## src/rtl/if_stage_unit.sv

```systemverilog
// Instruction fetch stage: PC register, IF/ID pipeline register, one-entry
// skid buffer for data that arrives while decode is stalled, and a small
// FETCH/HOLD/REDIRECT controller.
module if_stage_unit #(
    parameter logic [31:0] RESET_PC  = 32'h0000_0000,
    parameter logic [31:0] NOP_INSTR = 32'h0000_0013
) (
    input  logic        CLK,
    input  logic        RESET,
    input  logic        stall,
    input  logic        branch_taken,
    input  logic [31:0] branch_target,
    input  logic [31:0] imem_readdata,
    input  logic        imem_busywait,
    output logic        imem_read,
    output logic [31:0] imem_address,
    output logic [31:0] if_id_instruction,
    output logic [31:0] if_id_pc,
    output logic [31:0] if_id_pc_plus4,
    output logic        if_id_valid
);

    typedef enum logic [1:0] {FETCH, HOLD, REDIRECT} state_t;

    state_t      state, state_n;
    logic [31:0] pc, pc_n;
    logic [31:0] pc_plus4;
    logic [31:0] skid, skid_n;
    logic [31:0] instr_n, ipc_n, ipc4_n;
    logic        valid_n;

    // 32-bit wrap is intentional: 0xFFFF_FFFC advances to 0.
    assign pc_plus4     = pc + 32'd4;
    assign imem_address = pc;
    // Gate with RESET so no request escapes while reset is held.
    assign imem_read    = (state == FETCH) && !RESET;

    // Next-state / next-register logic; branch overrides stall and busywait.
    always_comb begin
        state_n = state;
        pc_n    = pc;
        skid_n  = skid;
        instr_n = if_id_instruction;
        ipc_n   = if_id_pc;
        ipc4_n  = if_id_pc_plus4;
        valid_n = if_id_valid;
        if (branch_taken) begin
            // Redirect: word-align target, squash IF/ID, drop skid data.
            pc_n    = {branch_target[31:2], 2'b00};
            instr_n = NOP_INSTR;
            valid_n = 1'b0;
            skid_n  = '0;
            state_n = REDIRECT;
        end else begin
            unique case (state)
                FETCH: begin
                    if (!imem_busywait && !stall) begin
                        instr_n = imem_readdata;
                        ipc_n   = pc;
                        ipc4_n  = pc_plus4;
                        valid_n = 1'b1;
                        pc_n    = pc_plus4;
                    end else if (!imem_busywait && stall) begin
                        // Data is ready but decode cannot take it: park it.
                        skid_n  = imem_readdata;
                        state_n = HOLD;
                    end else if (imem_busywait && !stall) begin
                        instr_n = NOP_INSTR;
                        valid_n = 1'b0;
                    end
                end
                HOLD: begin
                    if (!stall) begin
                        // Release parked word without refetching it.
                        instr_n = skid;
                        ipc_n   = pc;
                        ipc4_n  = pc_plus4;
                        valid_n = 1'b1;
                        pc_n    = pc_plus4;
                        state_n = FETCH;
                    end
                end
                REDIRECT: begin
                    // One dead cycle so any in-flight read is ignored.
                    if (!stall) begin
                        instr_n = NOP_INSTR;
                        valid_n = 1'b0;
                    end
                    state_n = FETCH;
                end
                default: state_n = FETCH;
            endcase
        end
    end

    // State, PC, skid buffer and IF/ID registers with async reset.
    always_ff @(posedge CLK or posedge RESET) begin
        if (RESET) begin
            state             <= FETCH;
            pc                <= RESET_PC;
            skid              <= '0;
            if_id_instruction <= NOP_INSTR;
            if_id_pc          <= '0;
            if_id_pc_plus4    <= '0;
            if_id_valid       <= 1'b0;
        end else begin
            state             <= state_n;
            pc                <= pc_n;
            skid              <= skid_n;
            if_id_instruction <= instr_n;
            if_id_pc          <= ipc_n;
            if_id_pc_plus4    <= ipc4_n;
            if_id_valid       <= valid_n;
        end
    end

endmodule
```

## config.mk

```make
export PLATFORM = ihp-sg13g2
export DESIGN_NAME = if_stage_unit
export DESIGN_NICKNAME = d
export VERILOG_FILES = /design/src/rtl/if_stage_unit.sv
export SDC_FILE = /design/constraint.sdc
export NUM_CORES = 1
export LEC_CHECK = 0
export BUFFER_PORTS_ARGS = -buffer_cell sg13g2_buf_2
export CAP_MARGIN = 30
export CORE_ASPECT_RATIO = 1.5
export CORE_MARGIN = 24
export CORE_UTILIZATION = 39
export CTS_BUF_LIST = sg13g2_buf_16
export DETAILED_ROUTE_END_ITERATION = 7
export GPL_TIMING_DRIVEN = 0
export PLACE_DENSITY_LB_ADDON = 0.25
export SLEW_MARGIN = 15
export SYNTH_ARGS = -nofsm -noshare
export SYNTH_HDL_FRONTEND = slang
export SYNTH_SLANG_ARGS = --single-unit
```

## constraint.sdc

```tcl
create_clock -name CLK -period 4.1 [get_ports CLK]
set_input_delay 0.82 -clock CLK [delete_from_list [all_inputs] [get_ports CLK]]
set_output_delay 0.82 -clock CLK [all_outputs]
set_load 0.05 [all_outputs]
```

==> impl_metrics.tcl, run 1 <==
set metrics [dict create \
    hp-class "reg2reg" \
    place_congestion 0.5235 \
    clk_latency_ps 310 \
    swShare 0.2182 \
    postCtsSetupBuffers 0 \
    ys.flop_type "dfrbpq_1" \
    power.leakage_nw 1135 \
    stdcell_count 1074 \
    setup_viol 0 \
    cellPowerDensity_nw_per_um2 299.3 \
    dieArea_um2 55580 \
    worst_r2r_path_depth 11 \
    drtIter0Drc 320 \
    crit_path_start_kind "primary input" \
    io_buffers 188 \
    fp.dieH_um 277.0 \
    seq_area_um2 7691 \
    viasPerCell 6.182 \
    p_comb_frac 0.129 \
    yosys_register_bits 157 \
    worstReg2RegEnd "imem_address[16]$_DFFE_PP0P_" \
    relSlewSlack 0.8419 \
    rows 59 \
    tap_cells 0 \
    intPower_mw 4.246 \
    cts-root-buf "buf_16" \
    overflow 0 \
    cts_resized 0 \
    fin_skew_ps 41.63 \
    clockBufferDepth 3 \
    fillCellCount 1880 \
    core_region_area_um2 34040 \
    critPathCapture "if_id_pc[26]$_DFFE_PP0P_" \
    start_util 0.4005 \
    ir_drop_mv 4.820 \
    endpoint_kind "flop" \
    antenna_found_initial 0 \
    layout_commonest_cell "buf_2" \
    grt_usage 0.08575 \
    outcome "complete, but fails checks" \
    switchingPower_mw 1.185 \
    grt_first_pass_wirelength_um 52330 \
    num_antenna_cells 0 \
    worstReg2RegStart "imem_address[9]$_DFFE_PP0P_" \
    multiInputGateArea_um2 5049 \
    rsz0062_at_grt "false" \
    area.growth.synth_to_final_pct 33.14 \
    final.min_clock_period_ps 2263 \
    synth.distinct_cells 33 \
    yosysWarnings 1 \
    crit_required_ps 4260 \
    dr.pass1.iters 5 \
    drc 0 \
    holdBufCountCts 0 \
    total_power_mw 5.433 \
    path_clk_slew_ps 20 \
    path_class "in2reg" \
    crit_arrival_ps 2420 \
    dp.cells 1021 \
    max_freq_mhz 442.0 \
    final_hold_viol_count 0 \
    layout_setup_ws_ps 1837 \
    antenna_left 0 \
    seq_area_frac_synth 0.5642 \
    htreeDepth 5 \
    grt_pass1_vias 6889 \
    avgSynthCellArea_um2 18.06 \
    cts_buffers 49 \
    clock_power_share 0.434 \
    max-cap-violations 0 \
    wl_per_cell_um 33.58 \
    pre_cts_slack_ps 1562 \
    crit_path_max_fanout 8 \
    tritoncts "built" \
    r2r_slack_ps 2260 \
    tightest_slew_ps 396.5 \
    wl_um 36070 \
    violations "fanout limit" \
    seq_power_share 0.436 \
    whs_ps 276.9 \
    dpl.hpwl_um 28530 \
    grt_max_degree 17 \
    ios 199 \
    timing.final.crit_share 0.5519 \
    layout_common_cells "208 x buf_2, 167 x nand2_1, 157 x dfrbpq_1, 115 x buf_1, 88 x o21ai_1" \
    cts_num_sinks 157 \
    drv_slew 0 \
    worstSetupStartpoint "stall" \
    nets 1142 \
    netlist_instances 755 \
    netlist_area_um2 13630 \
    fin_util 0.5332 \
    final_layout_size_suffix_gt1_frac 0.2635 \
    vias 6640 \
    drv_fanout 1 \
    die_w_um 200.7 \
]
power groups by stage:
stage               Combinational [mW]  Clock, mW  Sequential, mW
floorplan                        0.191          0            2.66
global placement                 0.688          0            2.40
detailed placement               0.711          0            2.38
CTS                              0.711       2.37            2.37
global route                     0.749       2.46            2.39
finish                           0.702       2.36            2.37
per-layer routing:
layer | GRT usage | up-vias | routed length (um)
Metal4 | 0.001652 | 0 | 937
Metal5 | 0 | - | 0
Metal2 | 0.2217 | 3180 | 19700
Metal1 | - | 3345 | -
Metal3 | 0.1289 | 115 | 15430
per-stage QoR:
step                      setup TNS, ps  area, um2
after floorplan                       0      13670
after global placement          -127540      15380
after detailed placement              0      15910
after CTS                             0      18140
after global routing                  0      18150
final                                 0      18150
critical path: stages:
cell and delay (ps):
buf_2 60, buf_1 140, nor3_2 220, and2_1 140, buf_2 80, buf_1 210
buf_2 200, buf_1 310, mux2_1 230
cells in the mapped netlist (12+ instances only):
library cell  instances  area share
buf_1                41       0.022
and2_1               12      0.0080
o21ai_1              88       0.059
nand2_1             167       0.089
a22oi_1              39       0.031
nor2_1               12      0.0064
nor2b_1              14      0.0093
xor2_1               22       0.023
mux2_1               27       0.036
nand3_1              25       0.017
xnor2_1              17       0.018
a21oi_1              36       0.024
buf_2                20       0.013
dfrbpq_1            157        0.56
worst min-delay path by stage:
| stage | start | endpoint | slack, ps | cells after the start |
|---|---|---|---|---|
| final | if_id_instruction[2]$_DFFE_PP0P_ | if_id_instruction[2]$_DFFE_PP0P_ | 280 | 2 |
| after global routing | if_id_instruction[24]$_DFFE_PP0P_ | if_id_instruction[24]$_DFFE_PP0P_ | 290 | 2 |
| after CTS | if_id_instruction[21]$_DFFE_PP0P_ | if_id_instruction[21]$_DFFE_PP0P_ | 280 | 2 |
| after detailed placement | if_id_instruction[21]$_DFFE_PP0P_ | if_id_instruction[21]$_DFFE_PP0P_ | 280 | 2 |
| after global placement | if_id_instruction[27]$_DFFE_PP0P_ | if_id_instruction[27]$_DFFE_PP0P_ | 270 | 2 |
| after floorplan | if_id_instruction[0]$_DFFE_PP1P_ | if_id_instruction[0]$_DFFE_PP1P_ | 270 | 2 |
sequential cells by signal (all words and copies together), names as in the netlist:
signal	cells
imem_address	30
state	2
if_id_pc	30
skid	32
if_id_pc_plus4	30
if_id_instruction	32
if_id_valid	1
area by class of cell:
cell class	count	area share
inverter	10	0.002999
sequential	157	0.4237
clock inverter	3	0.0008996
buffer	76	0.04578
clock buffer	49	0.1225
tie	6	0.002399
multi-input combinational	511	0.2782
timing repair buffer	262	0.1236
logic make-up (layout without fill, tap and decap cells):
group           Yosys count  in the layout  share of synthesized area
mux                      27             27                    0.03594
simple gates            279            279                     0.1764
xor+xnor                 39             39                    0.04153
compound gates          166            166                     0.1165
flops                   157            157                     0.5642
buf+inv                  86            400                    0.06495
other cells               1              6                  0.0005324
Power figures use the tool's default switching activity.
==> run 2: changes to the inputs <==
clock period = 2 ns   (was 4.1 ns; I/O delays follow)
==> run 2 against run 1 <==
- the run still ends with fanout limit unresolved
- clock skew fell by 37 ps
- clock-buffer cell count unchanged
- sequential share of layout area about the same
- sequential power increased by 110%
- critical path depth stayed put
- die area unchanged
- non-clock buffer count unchanged
- first-iteration DRC count down 15%
- combinational power grew 110%
- critical path type unchanged
- largest cell class unchanged
==> impl_metrics.tcl, run 2 (synthesized netlist as in run 1, its figures left out) <==
set metrics [dict create \
    clk_latency_ps 290 \
    ir_drop_mv 8.963 \
    drv_slew 0 \
    io_buffers 188 \
    intPower_mw 8.705 \
    vias 6508 \
    slowest_delay_ps 320 \
    crit_buf_inv 6 \
    rows 59 \
    area.growth.synth_to_final_pct 33.15 \
    core_region_area_um2 34040 \
    crit_path_max_fanout 8 \
    wl_metal4_um 936 \
    crit_path_start_kind "primary input" \
    crit_required_ps 2170 \
    num_antenna_cells 0 \
    place_congestion 0.5221 \
    setup_viol 0 \
    path_clk_slew_ps 20 \
    fillCellCount 1904 \
    dp.cells 1021 \
    die_w_um 200.7 \
    critical_path.top_delay_family "buffers and inverters" \
    crit_slowest_cell "buf_1" \
    swShare 0.2183 \
    p_comb_frac 0.130 \
    viasPerCell 6.060 \
    path_cells "buf_2, buf_1, nor3_2, and2_1, buf_2, buf_1, buf_2, buf_1, mux2_1" \
    total_power_mw 11.14 \
    cts_resized 0 \
    hp-class "reg2reg" \
    drtIter0Drc 271 \
    dr.pass1.iters 4 \
    overflow 0 \
    clockBufferDepth 3 \
    pre_cts_slack_ps -143.0 \
    cellPowerDensity_nw_per_um2 613.6 \
    tightest_slew_ps 404.7 \
    final.min_clock_period_ps 1844 \
    crit_arrival_ps 2010 \
    drc 0 \
    route.metal3.wl_um 15340 \
    postCtsSetupBuffers 0 \
    power.leakage_nw 1129 \
    grt_pass1_vias 6839 \
    dieArea_um2 55580 \
    drv_fanout 1 \
    seq_power_share 0.436 \
    path_class "in2reg" \
    max_freq_mhz 542.3 \
    tap_cells 0 \
    whs_ps 275.5 \
    holdBufCountCts 0 \
    fin_skew_ps 5.033 \
    grt_first_pass_wirelength_um 52470 \
    dpl.hpwl_um 28670 \
    max-cap-violations 0 \
    rsz0062_at_grt "false" \
    endpoint_kind "flop" \
    layout_common_cells "208 x buf_2, 167 x nand2_1, 157 x dfrbpq_1, 115 x buf_1, 88 x o21ai_1" \
    reg.largest.list "if_id_instruction: 32 flops, skid: 32 flops" \
    timing.final.crit_share 0.9220 \
    layout_setup_ws_ps 155.9 \
    antenna_found_initial 0 \
    wl_um 36260 \
    r2r_slack_ps 190 \
    wl_per_cell_um 33.76 \
    antenna_left 0 \
    cts_buffers 49 \
    fin_util 0.5333 \
    metal2_length_um 19980 \
    violations "fanout limit" \
    start_util 0.4005 \
    layout_commonest_cell "buf_2" \
    grt_usage 0.08659 \
    tritoncts "built" \
    final_layout_size_suffix_gt1_frac 0.2644 \
    cts-root-buf "buf_16" \
    htreeDepth 5 \
    outcome "complete, but fails checks" \
    fp.dieH_um 277.0 \
    grt_max_degree 17 \
    nets 1142 \
    switchingPower_mw 2.432 \
    final_hold_viol_count 0 \
    clock_power_share 0.434 \
    relSlewSlack 0.8386 \
    ios 199 \
    cts_num_sinks 157 \
    stdcell_count 1074 \
]
[run 2: final timing paths]
check / start / end / cells after the start
worst max-delay path: stall / if_id_pc[28]$_DFFE_PP0P_ / 9
worst min-delay path: if_id_instruction[14]$_DFFE_PP0P_ / if_id_instruction[14]$_DFFE_PP0P_ / 2
worst max register to register: state[1]$_DFFE_PP0P_ / if_id_pc[28]$_DFFE_PP0P_ / 8
worst min register to register: if_id_instruction[14]$_DFFE_PP0P_ / if_id_instruction[14]$_DFFE_PP0P_ / 2
max in group asynchronous: RESET / skid[29]$_DFFE_PP0P_ / 6
min in group asynchronous: RESET / skid[7]$_DFFE_PP0P_ / 3
[run 2: cell type report]
class | count | area (um2) | area share
flip-flops and latches | 157 | 7691 | 0.4237
multi-input cells | 511 | 5049 | 0.2782
repair buffers | 262 | 2243 | 0.1235
clock buffers | 49 | 2223 | 0.1224
plain buffers | 76 | 831.0 | 0.04578
inverters | 10 | 56.25 | 0.003098
tie cells | 6 | 43.55 | 0.002399
clock inverters | 3 | 16.33 | 0.0008995
[run 2: layer usage]
layer / vias up / track usage / share of wire
Metal2: 3059 / 0.2265 / 0.55
Metal3: 115 / 0.1294 / 0.42
Metal5: - / 0 / 0
Metal1: 3334 / - / -
Metal4: 0 / 0 / 0.026
[run 2: worst register-to-register path, stage by stage, from the launching register on]
cell      delay, ps
dfrbpq_1        160
buf_2           120
nor3_2          220
and2_1          160
buf_2            90
buf_1           200
buf_2           200
buf_1           320
mux2_1          240
[run 2: stage by stage]
step	TNS (ps)	area (um2)
2_1_floorplan	0	13670
3_3_place_gp	-102380	15380
3_5_place_dp	-1143	15910
4_1_cts	0	18150
5_1_grt	0	18150
6_report	0	18150
[run 2: power groups by stage]
stage,clock [mW],combinational (mW),sequential (mW)
floorplan,0,0.391,5.43
global placement,0,1.42,4.90
detailed placement,0,1.46,4.88
CTS,4.87,1.46,4.86
global route,5.01,1.54,4.89
finish,4.84,1.44,4.86
==> run 3: changes to the inputs <==
BUFFER_PORTS_ARGS = default   (was -buffer_cell sg13g2_buf_2)
CORE_ASPECT_RATIO = 1.75   (was 1.5)
DONT_BUFFER_PORTS = 1   (was default)
==> run 3 against run 2 <==
- the run still ends with fanout limit unresolved
- routed wire length increased by 3.1%
- combinational power is 63% lower
- sequential share of layout area increased by 4.4 points
- worst hold slack lost 60 ps
- power shrank 2.1%
- clock power about the same
- first-iteration DRC count up 63%
- sequential cell count unchanged
- via count is 6.3% lower
- utilization fell by 5.1 points
- critical endpoint is now if_id_pc[13]$_DFFE_PP0P_
==> impl_metrics.tcl, run 3 (synthesized netlist as in run 1, its figures left out) <==
set metrics [dict create \
    dieArea_um2 55920 \
    holdBufCountCts 0 \
    placed_area_um2 14200 \
    fin_util 0.4819 \
    crit_required_ps 2160 \
    clockBufferDepth 3 \
    multiInputGateArea_um2 5049 \
    final_hold_viol_count 0 \
    dpl.hpwl_um 29990 \
    final.min_clock_period_ps 1817 \
    reg.largest.list "if_id_instruction: 32 flops, skid: 32 flops" \
    drc 0 \
    grt_max_degree 17 \
    num_antenna_cells 0 \
    layout_commonest_cell "nand2_1" \
    dr.pass1.iters 5 \
    endpoint_kind "flop" \
    vias 6096 \
    pre_cts_slack_ps -253.4 \
    ios 199 \
    nets 954 \
    crit_path_max_fanout 8 \
    path_class "in2reg" \
    tightest_slew_ps 715.7 \
    seq_power_share 0.505 \
    drtIter0Drc 441 \
    fillCellCount 1900 \
    cts_num_sinks 157 \
    final_layout_size_suffix_gt1_frac 0.1117 \
    clk_latency_ps 290 \
    grt_first_pass_wirelength_um 53470 \
    fp.dieH_um 295.3 \
    layout_setup_ws_ps 182.9 \
    core_region_area_um2 34140 \
    intPower_mw 8.501 \
    postCtsSetupBuffers 0 \
    timing.final.crit_share 0.9085 \
    whs_ps 215.0 \
    overflow 0 \
    relSlewSlack 0.7146 \
    drv_fanout 1 \
    antenna_left 0 \
    htreeDepth 5 \
    layout_common_cells "167 x nand2_1, 156 x dfrbpq_1, 113 x buf_1, 88 x o21ai_1, 51 x buf_16" \
    rows 64 \
    total_power_mw 10.90 \
    start_util 0.3993 \
    swShare 0.2200 \
    dp.cells 833 \
    power.leakage_nw 1235 \
    path_clk_slew_ps 20 \
    viasPerCell 6.880 \
    switchingPower_mw 2.398 \
    cellPowerDensity_nw_per_um2 662.5 \
    crit_path_start_kind "primary input" \
    fin_skew_ps 3.785 \
    grt_pass1_vias 6102 \
    wl_per_cell_um 42.20 \
    tns_ps 0 \
    antenna_found_initial 0 \
    crit_arrival_ps 1980 \
    stdcell_count 886 \
    setup_viol 0 \
    place_congestion 0.5327 \
    final_area_um2 16450 \
    die_w_um 189.3 \
    area.growth.synth_to_final_pct 20.68 \
    max-cap-violations 0 \
    cts-root-buf "buf_16" \
    p_comb_frac 0.049 \
    tritoncts "built" \
    ir_drop_mv 7.031 \
    wl_um 37390 \
    clock_power_share 0.446 \
    hp-class "in2reg" \
    rsz0062_at_grt "false" \
    grt_usage 0.08926 \
    tap_cells 0 \
    cts_buffers 49 \
    max_freq_mhz 550.3 \
    seq_area_um2 7693 \
    cts_resized 0 \
    drv_slew 0 \
    violations "fanout limit" \
    io_buffers 0 \
    outcome "complete, but fails checks" \
]
run 3: cell count changes in the layout (fill, tap and decap cells not counted), sizes merged:
| cell | change |
|---|---|
| buf | -188 |
run 3: worst paths after layout:
kind / from / to / slack, ps / cells past startpoint
worst min-delay path: branch_target[20] / imem_address[20]$_DFFE_PP0P_ / 220 / 2
worst max-delay path: stall / if_id_pc[13]$_DFFE_PP0P_ / 180 / 9
max in group asynchronous: RESET / skid[21]$_DFFE_PP0P_ / 590 / 6
min in group asynchronous: RESET / if_id_pc[11]$_DFFE_PP0P_ / 580 / 3
worst min register to register: if_id_instruction[4]$_DFFE_PP1P_ / if_id_instruction[4]$_DFFE_PP1P_ / 290 / 2
worst max register to register: imem_address[9]$_DFFE_PP0P_ / imem_address[18]$_DFFE_PP0P_ / 220 / 11
run 3: power by group through the flow:
stage	combinational (mW)	sequential (mW)	clock [mW]
finish	0.533	5.50	4.86
global route	0.595	5.56	5.04
CTS	0.534	5.53	4.88
detailed placement	0.534	5.55	0
global placement	0.483	5.57	0
floorplan	0.391	5.43	0
run 3: worst max-delay path, cell delays in order:
cell and delay, ps:
buf_2 70, buf_1 150, nor3_2 230, and2_1 150
buf_2 90, buf_1 250, buf_2 170, buf_1 250
mux2_1 220
run 3: final cells by class:
class                           count  share of cell area
Buffer                             76             0.05051
Multi-Input combinational cell    511              0.3069
Tie cell                            6            0.002647
Inverter                           10            0.003419
Sequential cell                   157              0.4676
Clock buffer                       49              0.1351
Timing Repair Buffer               74             0.03286
Clock inverter                      3           0.0009925
run 3: layer usage:
metal   vias to the layer above  track usage  wire length [um]
Metal1                     2983            -                 -
Metal2                     2958       0.2429             21140
Metal3                      155       0.1251             15100
Metal4                        0     0.001562              1149
Metal5                        -            0                 0
